File: config.mk
export PLATFORM = ihp-sg13g2
export DESIGN_NAME = jtag_axi_master
export DESIGN_NICKNAME = d
export VERILOG_FILES = /design/src/rtl/jtag_axi_master.sv
export SDC_FILE = /design/constraint.sdc
export NUM_CORES = 1
export LEC_CHECK = 0
export BUFFER_PORTS_ARGS = -buffer_cell sg13g2_buf_2
export CAP_MARGIN = 20
export CORE_ASPECT_RATIO = 0.7
export CORE_MARGIN = 22
export CORE_UTILIZATION = 44
export DETAILED_ROUTE_END_ITERATION = 12
export PLACE_DENSITY = 0.73
export SYNTH_ARGS = -nofsm -noshare
export SYNTH_HDL_FRONTEND = slang
export SYNTH_SLANG_ARGS = --single-unit
File: constraint.sdc
create_clock -name clk -period 2.6 [get_ports clk]
set_input_delay 0.52 -clock clk [delete_from_list [all_inputs] [get_ports clk]]
set_output_delay 0.52 -clock clk [all_outputs]
set_load 0.1 [all_outputs]
File: src/rtl/jtag_axi_master.sv
// jtag_axi_master
//   AXI4-Lite master used by the debug module for system-bus accesses.
//   It takes one request at a time and returns exactly one response for it.
//   The master builds WSTRB from the access size and lane-aligns the write data.
//   Read data is shifted back down to bit 0 and zero-extended.
//   Misaligned accesses and bad sizes are refused without touching the bus.
//   A bus timeout recovers from a hung fabric.
//
// Ports
//   clk, rst_n                 system clock, async active-low reset
//   req_*_i / req_ready_o      request from the DM (accepted only when idle)
//   rsp_*_o / rsp_ready_i      response: read data and error code
//                              (0 ok, 1 bus err, 2 timeout, 3 bad size/align)
//   next_addr_o                last successful address, auto-incremented if asked
//   busy_o                     any state other than IDLE
//   m_axi_*                    AXI4-Lite master channels AW, W, B, AR, R
//
// state | meaning
// IDLE  | ready for a request
// WREQ  | AW and W offered; each drops on its own handshake
// WRSP  | waiting for B
// RREQ  | AR offered
// RRSP  | waiting for R
// RESP  | response held until the DM takes it
module jtag_axi_master #(
    parameter int ADDR_W  = 32,
    parameter int DATA_W  = 32,
    parameter int TMO_W   = 16,
    parameter int TMO_CYC = 4095
) (
    input  logic                clk,
    input  logic                rst_n,
    input  logic                req_valid_i,
    output logic                req_ready_o,
    input  logic                req_we_i,
    input  logic [ADDR_W-1:0]   req_addr_i,
    input  logic [2:0]          req_size_i,
    input  logic [DATA_W-1:0]   req_wdata_i,
    input  logic                req_autoinc_i,
    output logic                rsp_valid_o,
    input  logic                rsp_ready_i,
    output logic [DATA_W-1:0]   rsp_rdata_o,
    output logic [1:0]          rsp_err_o,
    output logic [ADDR_W-1:0]   next_addr_o,
    output logic                busy_o,
    output logic [ADDR_W-1:0]   m_axi_awaddr_o,
    output logic [2:0]          m_axi_awprot_o,
    output logic                m_axi_awvalid_o,
    input  logic                m_axi_awready_i,
    output logic [DATA_W-1:0]   m_axi_wdata_o,
    output logic [DATA_W/8-1:0] m_axi_wstrb_o,
    output logic                m_axi_wvalid_o,
    input  logic                m_axi_wready_i,
    input  logic [1:0]          m_axi_bresp_i,
    input  logic                m_axi_bvalid_i,
    output logic                m_axi_bready_o,
    output logic [ADDR_W-1:0]   m_axi_araddr_o,
    output logic [2:0]          m_axi_arprot_o,
    output logic                m_axi_arvalid_o,
    input  logic                m_axi_arready_i,
    input  logic [DATA_W-1:0]   m_axi_rdata_i,
    input  logic [1:0]          m_axi_rresp_i,
    input  logic                m_axi_rvalid_i,
    output logic                m_axi_rready_o
);

    localparam int STRB_W = DATA_W / 8;
    localparam int LANE_W = $clog2(STRB_W);
    localparam logic [2:0] MAX_SIZE = 3'(LANE_W);
    localparam logic TMO_EN = (TMO_CYC != 0);
    // Down-counter loaded with TMO_CYC-1 so the terminal count (0) lands on
    // the TMO_CYC-th cycle spent in a bus state.
    localparam logic [TMO_W-1:0] TMO_LOAD = (TMO_CYC > 0) ? TMO_W'(TMO_CYC - 1) : '0;

    typedef enum logic [2:0] {IDLE, WREQ, WRSP, RREQ, RRSP, RESP} state_e;

    state_e             state_q, state_d;
    logic               we_q, we_d;
    logic               autoinc_q, autoinc_d;
    logic [2:0]         size_q, size_d;
    logic [ADDR_W-1:0]  addr_q, addr_d;
    logic [DATA_W-1:0]  wdata_q, wdata_d;
    logic               aw_done_q, aw_done_d;
    logic               w_done_q, w_done_d;
    logic [TMO_W-1:0]   tmo_q, tmo_d;
    logic [DATA_W-1:0]  rdata_q, rdata_d;
    logic [1:0]         err_q, err_d;
    logic [ADDR_W-1:0]  next_addr_q, next_addr_d;

    logic [ADDR_W-1:0]  align_mask;
    logic               req_bad;
    logic [LANE_W-1:0]  lane;
    logic [15:0]        strb_base;
    logic [DATA_W-1:0]  rd_shift, rd_mask;
    logic               aw_now, w_now, tmo_hit, bus_state;
    logic               unused_resp;

    assign unused_resp = ^{m_axi_bresp_i[0], m_axi_rresp_i[0]};

    assign align_mask = (ADDR_W'(1) << req_size_i) - ADDR_W'(1);
    assign req_bad    = (req_size_i > MAX_SIZE) || ((req_addr_i & align_mask) != '0);

    assign lane      = addr_q[LANE_W-1:0];
    assign strb_base = (16'd1 << (4'd1 << size_q)) - 16'd1;
    assign rd_shift  = m_axi_rdata_i >> {lane, 3'b000};
    // A shift by the full data width yields 0, so a full-width access gets an all-ones mask.
    assign rd_mask   = ~({DATA_W{1'b1}} << (8 << size_q));

    assign aw_now    = aw_done_q | m_axi_awready_i;
    assign w_now     = w_done_q | m_axi_wready_i;
    assign tmo_hit   = TMO_EN && (tmo_q == '0);
    assign bus_state = (state_q == WREQ) || (state_q == WRSP) ||
                       (state_q == RREQ) || (state_q == RRSP);

    always_comb begin
        state_d     = state_q;
        we_d        = we_q;
        autoinc_d   = autoinc_q;
        size_d      = size_q;
        addr_d      = addr_q;
        wdata_d     = wdata_q;
        aw_done_d   = aw_done_q;
        w_done_d    = w_done_q;
        tmo_d       = tmo_q;
        rdata_d     = rdata_q;
        err_d       = err_q;
        next_addr_d = next_addr_q;

        if (bus_state && (tmo_q != '0)) begin
            tmo_d = tmo_q - TMO_W'(1);
        end

        case (state_q)
            IDLE: begin
                if (req_valid_i) begin
                    we_d      = req_we_i;
                    autoinc_d = req_autoinc_i;
                    size_d    = req_size_i;
                    addr_d    = req_addr_i;
                    wdata_d   = req_wdata_i;
                    aw_done_d = 1'b0;
                    w_done_d  = 1'b0;
                    tmo_d     = TMO_LOAD;
                    rdata_d   = '0;
                    if (req_bad) begin
                        state_d = RESP;
                        err_d   = 2'd3;
                    end else begin
                        state_d = req_we_i ? WREQ : RREQ;
                    end
                end
            end
            WREQ: begin
                aw_done_d = aw_now;
                w_done_d  = w_now;
                if (aw_now && w_now) begin
                    state_d = WRSP;
                end else if (tmo_hit) begin
                    state_d = RESP;
                    err_d   = 2'd2;
                end
            end
            WRSP: begin
                // A B beat in the expiry cycle still counts.
                if (m_axi_bvalid_i) begin
                    state_d = RESP;
                    err_d   = m_axi_bresp_i[1] ? 2'd1 : 2'd0;
                end else if (tmo_hit) begin
                    state_d = RESP;
                    err_d   = 2'd2;
                end
            end
            RREQ: begin
                if (m_axi_arready_i) begin
                    state_d = RRSP;
                end else if (tmo_hit) begin
                    state_d = RESP;
                    err_d   = 2'd2;
                end
            end
            RRSP: begin
                if (m_axi_rvalid_i) begin
                    state_d = RESP;
                    rdata_d = rd_shift & rd_mask;
                    err_d   = m_axi_rresp_i[1] ? 2'd1 : 2'd0;
                end else if (tmo_hit) begin
                    state_d = RESP;
                    err_d   = 2'd2;
                end
            end
            RESP: begin
                if (rsp_ready_i) begin
                    state_d = IDLE;
                end
            end
            default: state_d = IDLE;
        endcase

        if ((state_q != RESP) && (state_d == RESP) && (err_d == 2'd0)) begin
            next_addr_d = addr_q + (autoinc_q ? (ADDR_W'(1) << size_q) : '0);
        end
    end

    always_ff @(posedge clk or negedge rst_n) begin
        if (!rst_n) begin
            state_q     <= IDLE;
            we_q        <= 1'b0;
            autoinc_q   <= 1'b0;
            size_q      <= '0;
            addr_q      <= '0;
            wdata_q     <= '0;
            aw_done_q   <= 1'b0;
            w_done_q    <= 1'b0;
            tmo_q       <= '0;
            rdata_q     <= '0;
            err_q       <= '0;
            next_addr_q <= '0;
        end else begin
            state_q     <= state_d;
            we_q        <= we_d;
            autoinc_q   <= autoinc_d;
            size_q      <= size_d;
            addr_q      <= addr_d;
            wdata_q     <= wdata_d;
            aw_done_q   <= aw_done_d;
            w_done_q    <= w_done_d;
            tmo_q       <= tmo_d;
            rdata_q     <= rdata_d;
            err_q       <= err_d;
            next_addr_q <= next_addr_d;
        end
    end

    assign req_ready_o     = (state_q == IDLE);
    assign busy_o          = (state_q != IDLE);
    assign rsp_valid_o     = (state_q == RESP);
    assign rsp_rdata_o     = rdata_q;
    assign rsp_err_o       = err_q;
    assign next_addr_o     = next_addr_q;

    assign m_axi_awaddr_o  = addr_q;
    assign m_axi_awprot_o  = 3'b000;
    assign m_axi_awvalid_o = (state_q == WREQ) && !aw_done_q;
    assign m_axi_wdata_o   = wdata_q << {lane, 3'b000};
    assign m_axi_wstrb_o   = STRB_W'(strb_base << lane);
    assign m_axi_wvalid_o  = (state_q == WREQ) && !w_done_q;
    assign m_axi_bready_o  = (state_q == WRSP);
    assign m_axi_araddr_o  = addr_q;
    assign m_axi_arprot_o  = 3'b000;
    assign m_axi_arvalid_o = (state_q == RREQ);
    assign m_axi_rready_o  = (state_q == RRSP);

endmodule
==> qor.csv, run 1 <==
stage,metric,value,unit
outcome,status,"complete, but fails checks",
outcome,violations,fanout limit,
timing,setup_viol,0,
layout,antenna_cells,0,
logic_synthesis,yosys_most_used_dff,dfrbpq_1,
global_routing,grt_overflow,0,
clocking,cts_tree,done,
detailed_routing,viasPerCell,5.97,
layout,utilization,55.4,%
worst_setup_path,critPathArrivalTime,1.73,ns
placement,routabilityCongestion,0.600,
layout,drive_gt1_share,30.6,%
layout,fin_nets,1291,
floorplan,start_util,44.3,%
timing,drv_fanout,1,
floorplan,ios,294,
timing,rsz0062_at_grt,no,
logic_synthesis,synthCells,847,
detailed_routing,wl_metal3,17800,um
timing,maxSlewHeadroom,78.7,%
job,drv_cap,0,
pwr,ir_drop,0.0108,V
clocking,clockBufferDepth,3,
logic_synthesis,yosysSeqAreaShare,49.6,%
worst_setup_path,critPathKind,flop to output port,
logic_synthesis,ys_ff_latch,155,
worst_setup_path,cp-start-kind,flop,
clocking,postCtsSetupBuffers,0,
worst_setup_path,crit_slowest_cell,dfrbpq_1,
logic_synthesis,syn_area,15300,sq um
detailed_routing,wirelength_metal2,19200,um
timing,timing.fmax,445,MHz
logic_synthesis,yosys.area.top_type_share,49.6,%
floorplan,dieArea,53400,sq um
global_routing,antenna_found_initial,0,
floorplan,core_region_area,34500,sq um
timing,min_period,2.25,ns
clocking,htreeDepth,5,
pwr,power,16500,uW
global_routing,track_usage,9.26,%
layout,area_delta_synth_final,24.9,%
logic_synthesis,yosys_warnings,1,
logic_synthesis,ys_top_cells_by_count,"dfrbpq_1 (155), mux2_1 (108), buf_1 (71)",
timing,slew_violations,0,
logic_synthesis,synth_most_common_cell,dfrbpq_1,
layout,design_area,19100,sq um
detailed_routing,metal4_length,721,um
worst_setup_path,max_stage_delay,0.24,ns
detailed_routing,wirelength,37800,um
clocking,numCtsBuffers,49,
logic_synthesis,syn_avg_cell_area,18.1,sq um
placement,place_area,17600,sq um
global_routing,grt_pass1_wl,56200,um
floorplan,fp.dieW,267,um
timing,setup_tns,0,ns
logic_synthesis,synth.area.top_cells,"dfrbpq_1 (50%), mux2_1 (13%), o21ai_1 (3.6%)",
logic_synthesis,synth_cell_types,39,
detailed_routing,vias,7050,
timing,post-route-period-util,86.4,%
clocking,cts.reportedPaths.clkPinSlew,0.02,ns
detailed_routing,drt_iter0_markers,323,
global_routing,grt_pass1_vias,7558,
timing,worst_pin_slew,0.534,ns
placement,hpwlAfterDp,31200,um
hold_path,hold_class,flop to flop,
detailed_routing,wire_per_inst,32.0,um
timing,hold_violations,0,
clocking,worstSkewPairLatency,0.37,ns
detailed_routing,drc,0,
worst_setup_path,worstPathRequired,2.08,ns
floorplan,taps,0,
detailed_routing,firstDrtPassIters,4,
worst_setup_path,cp_num_buf_inv,5,
floorplan,die_y,200,um
clocking,cts-resized-gates,0,
global_routing,grt_max_degree,17,
floorplan,std_cell_rows,41,
worst_setup_path,crit_family,buffers and inverters,
placement,portBuffers,285,
timing,clock_skew,0.00504,ns
pwr,power.density,864,nW/um^2
worst_setup_path,crit_path_end_kind,output port,
detailed_routing,dr.max_layer_used,Metal5,
clocking,cts_root_buf,buf_8,
worst_setup_path,crit_chain,"buf_1, buf_1, buf_1, buf_1, mux4_1, buf_2",
worst_setup_path,crit_path_max_fanout,8,
clocking,cts_sinks,155,
logic_synthesis,synth_top_area_cell,dfrbpq_1,
detailed_routing,detail-route-antenna-nets,0,
pwr,leakagePower,1.10,uW
clocking,cts_hold_buf,0,
worst_setup_path,cp_common_cell,buf_1,
==> power by group <==
part / internal, uW / total, uW / switching, uW
Clock: 1830 / 2640 / 810
Combinational: 2090 / 8600 / 6510
Sequential: 4680 / 5290 / 605
==> state kept, by name, summed over array words and instances, names as in the netlist <==
name	count
tmo_q	16
m_axi_araddr_o	32
rsp_rdata_o	32
rsp_err_o	2
autoinc_q	1
aw_done_q	1
state_q	3
w_done_q	1
size_q	3
next_addr_o	32
wdata_q	32
==> stage by stage <==
stage	setup slack, ns	cells	hold slack, ns
detailed placement	0.448	1126	0.274
finish	0.354	1181	0.281
global placement	0.550	1126	0.259
floorplan	0.0263	852	0.248
global route	0.230	1181	0.294
CTS	0.339	1181	0.282
==> worst paths after layout <==
path | from | slack, ns | depth (start not counted) | endpoint
min in group asynchronous | rst_n | 0.42 | 1 | tmo_q[11]
worst min-delay path | tmo_q[15] | 0.28 | 2 | tmo_q[15]
worst max-delay path | m_axi_araddr_o[1] | 0.35 | 6 | m_axi_wdata_o[31]
worst min register to register | tmo_q[15] | 0.28 | 2 | tmo_q[15]
worst max register to register | size_q[1] | 0.49 | 7 | next_addr_o[31]
max in group asynchronous | rst_n | 1.52 | 4 | next_addr_o[12]
==> routing by layer <==
layer   global-route usage [%]  vias to the layer above
Metal1                       -                     3651
Metal2                    21.9                     3266
Metal3                    15.9                      127
Metal4                       0                        6
Metal5                       0                        -
==> layout make-up <==
cell class	instances	area, sq um
tie cells	6	43.5
inverters	43	234
repair buffers	375	3250
multi-input cells	547	6460
fillers	1885	15400
clock buffers	50	1510
clock inverters	5	27.2
flip-flops and latches	155	7600
==> worst min-delay path, cell delays in order (launching register included) <==
cell	delay [ns]
dfrbpq_1	0.18
nand2_1	0.04
a21oi_1	0.03
==> logic make-up after synthesis <==
group / Yosys count / share of synthesized area, %
AND/OR/NAND/NOR: 245 / 14.7
buffers and inverters: 144 / 8.13
flip-flops: 155 / 49.6
multiplexers: 113 / 14.0
AO/OA/AOI/OAI: 146 / 9.39
other: 1 / 0.0474
XOR/XNOR: 43 / 4.08
==> layout by cell type, fill, tap and decap left out, types with 6 or more instances in the layout <==
master / synthesis / layout
o21ai_1: 60 / 60
buf_16: 2 / 16
nand3_1: 15 / 15
or2_1: 6 / 6
and2_1: 20 / 20
nand2b_1: 9 / 9
xor2_1: 10 / 10
tielo: 1 / 6
a22oi_1: 36 / 36
nand2_1: 69 / 69
buf_1: 71 / 86
nor3_1: 12 / 12
mux2_1: 108 / 108
buf_8: 7 / 33
or3_1: 6 / 6
nor4_2: 6 / 6
nand4_1: 11 / 11
nor2_1: 38 / 38
a21oi_1: 40 / 40
dfrbpq_1: 155 / 154
xnor2_1: 33 / 33
nor2b_1: 29 / 29
inv_1: 43 / 48
buf_2: 12 / 290
No activity file was read; power rests on OpenSTA's default activity.
==> inputs of run 2 (changes only) <==
Settings changed: CTS_BUF_LIST set to sg13g2_buf_16.
==> qor.csv, run 2 (synthesis gave the netlist of run 1 again) <==
stage,metric,value,unit,change
detailed_routing,viasPerCell,6.01,,+0.65%
clocking,cts.reportedPaths.clkPinSlew,0.02,ns,about the same
floorplan,dieArea,53400,sq um,unchanged
clocking,cts_hold_buf,0,,unchanged
detailed_routing,vias,7096,,+0.65%
detailed_routing,wirelength_metal2,19400,um,+0.83%
floorplan,core_region_area,34500,sq um,unchanged
timing,hold_violations,0,,unchanged
layout,area_delta_synth_final,29.6,%,
detailed_routing,firstDrtPassIters,4,,unchanged
worst_setup_path,critPathKind,flop to output port,,
clocking,cts_tree,done,,
worst_setup_path,reg2reg_from,size_q[1],,
worst_setup_path,r2r_slack,0.49,ns,about the same
clocking,htreeDepth,5,,unchanged
pwr,leakagePower,1.08,uW,-2.0%
timing,timing.fmax,463,MHz,+4.1%
detailed_routing,metal4_length,795,um,+10%
detailed_routing,drt_iter0_markers,319,,-1.2%
clocking,cts_sinks,155,,unchanged
timing,whs,0.279,ns,-0.00144 ns
hold_path,hold_class,flop to flop,,
layout,antenna_cells,0,,unchanged
pwr,ir_drop,0.00977,V,-9.9%
clocking,postCtsSetupBuffers,0,,unchanged
placement,routabilityCongestion,0.600,,unchanged
timing,setup_viol,0,,unchanged
worst_setup_path,crit_path_max_fanout,8,,unchanged
timing,rsz0062_at_grt,no,,
outcome,status,"complete, but fails checks",,
global_routing,grt_pass1_wl,56600,um,+0.77%
layout,utilization,57.5,%,+2.1 points
timing,setup_tns,0,ns,unchanged
timing,slew_violations,0,,unchanged
worst_setup_path,cp-start-kind,flop,,
detailed_routing,drc,0,,unchanged
worst_setup_path,reg2reg_depth,7,,unchanged
clocking,clockBufferDepth,3,,unchanged
layout,fin_nets,1291,,unchanged
floorplan,taps,0,,unchanged
layout,nFillCells,1830,,-2.9%
clocking,numCtsBuffers,49,,unchanged
timing,min_period,2.16,ns,-0.0878 ns
layout,mostFrequentLayoutCells,"buf_2 (290), dfrbpq_1 (154), mux2_1 (108), buf_1 (85), nand2_1 (69)",,
global_routing,grt_overflow,0,,unchanged
global_routing,grt_max_degree,17,,unchanged
detailed_routing,wire_per_inst,32.4,um,+1.0%
timing,post-route-period-util,83.0,%,-3.4 points
layout,final_common_cell,buf_2,,
worst_setup_path,critPathArrivalTime,1.64,ns,-0.09 ns
worst_setup_path,worstPathRequired,2.08,ns,about the same
floorplan,start_util,44.3,%,unchanged
layout,drive_gt1_share,30.6,%,unchanged
floorplan,ios,294,,unchanged
detailed_routing,wl_metal3,18100,um,+1.4%
worst_setup_path,crit_path_end_kind,output port,,
global_routing,track_usage,9.34,%,+0.079 points
floorplan,std_cell_rows,41,,unchanged
worst_setup_path,endpoint,m_axi_wdata_o[31],,
timing,drv_fanout,1,,unchanged
clocking,cts_root_buf,buf_16,,
timing,worst_pin_slew,0.536,ns,+0.00246 ns
clocking,worstSkewPairLatency,0.29,ns,-0.08 ns
worst_setup_path,timing.rr.end,next_addr_o[31],,
timing,maxSlewHeadroom,78.6,%,-0.098 points
placement,portBuffers,285,,unchanged
detailed_routing,wirelength,38200,um,+1.0%
clocking,cts-resized-gates,0,,unchanged
global_routing,grt_pass1_vias,7584,,+0.34%
floorplan,die_y,200,um,unchanged
job,drv_cap,0,,unchanged
timing,clock_skew,0.00400,ns,-0.00105 ns
placement,hpwlAfterDp,31200,um,unchanged
outcome,violations,fanout limit,,
global_routing,antenna_found_initial,0,,unchanged
worst_setup_path,crit_path_start,m_axi_araddr_o[1],,
detailed_routing,detail-route-antenna-nets,0,,unchanged
pwr,power.density,887,nW/um^2,+2.6%
floorplan,fp.dieW,267,um,unchanged
-- run 2: area by class of cell --
type | count | area [sq um] | area share, %
flip-flops and latches | 155 | 7600 | 38.3
multi-input cells | 547 | 6460 | 32.6
repair buffers | 375 | 3250 | 16.4
clock buffers | 49 | 2220 | 11.2
inverters | 43 | 234 | 1.18
tie cells | 6 | 43.5 | 0.220
clock inverters | 6 | 32.7 | 0.165
-- run 2: worst max-delay path, stage by stage (launching register included) --
cell	delay [ns]
dfrbpq_1	0.23
buf_1	0.18
buf_1	0.18
buf_1	0.17
buf_1	0.21
mux4_1	0.18
buf_2	0.20
-- run 2: per-stage QoR --
| step | instances | setup slack [ns] | power (uW) | instance area [sq um] |
|---|---|---|---|---|
| detailed placement | 1126 | 0.448 | 13900 | 17600 |
| floorplan | 852 | 0.0263 | 12200 | 15300 |
| CTS | 1181 | 0.419 | 17700 | 19800 |
| global route | 1181 | 0.272 | 18200 | 19800 |
| finish | 1181 | 0.441 | 17600 | 19800 |
| global placement | 1126 | 0.550 | 13800 | 17600 |
-- run 2: how the worst min path moves through the flow --
stage                   start         to  slack [ns]  depth (start not counted)
floorplan           tmo_q[15]  tmo_q[15]        0.25                          2
global placement    tmo_q[15]  tmo_q[15]        0.26                          2
detailed placement  tmo_q[15]  tmo_q[15]        0.27                          2
CTS                 tmo_q[15]  tmo_q[15]        0.28                          2
global route        tmo_q[15]  tmo_q[15]        0.30                          2
finish              tmo_q[15]  tmo_q[15]        0.28                          2
-- run 2: power breakdown --
group / switching [uW] / internal, uW
Combinational: 6520 / 2090
Sequential: 605 / 4690
Clock: 964 / 2730
Total: 8090 / 9510
-- run 2: metal layers --
layer	part of all wire, %	global-route usage, %
Metal5	0.0078	0
Metal4	2.1	0
Metal3	47	16.0
Metal2	51	22.1
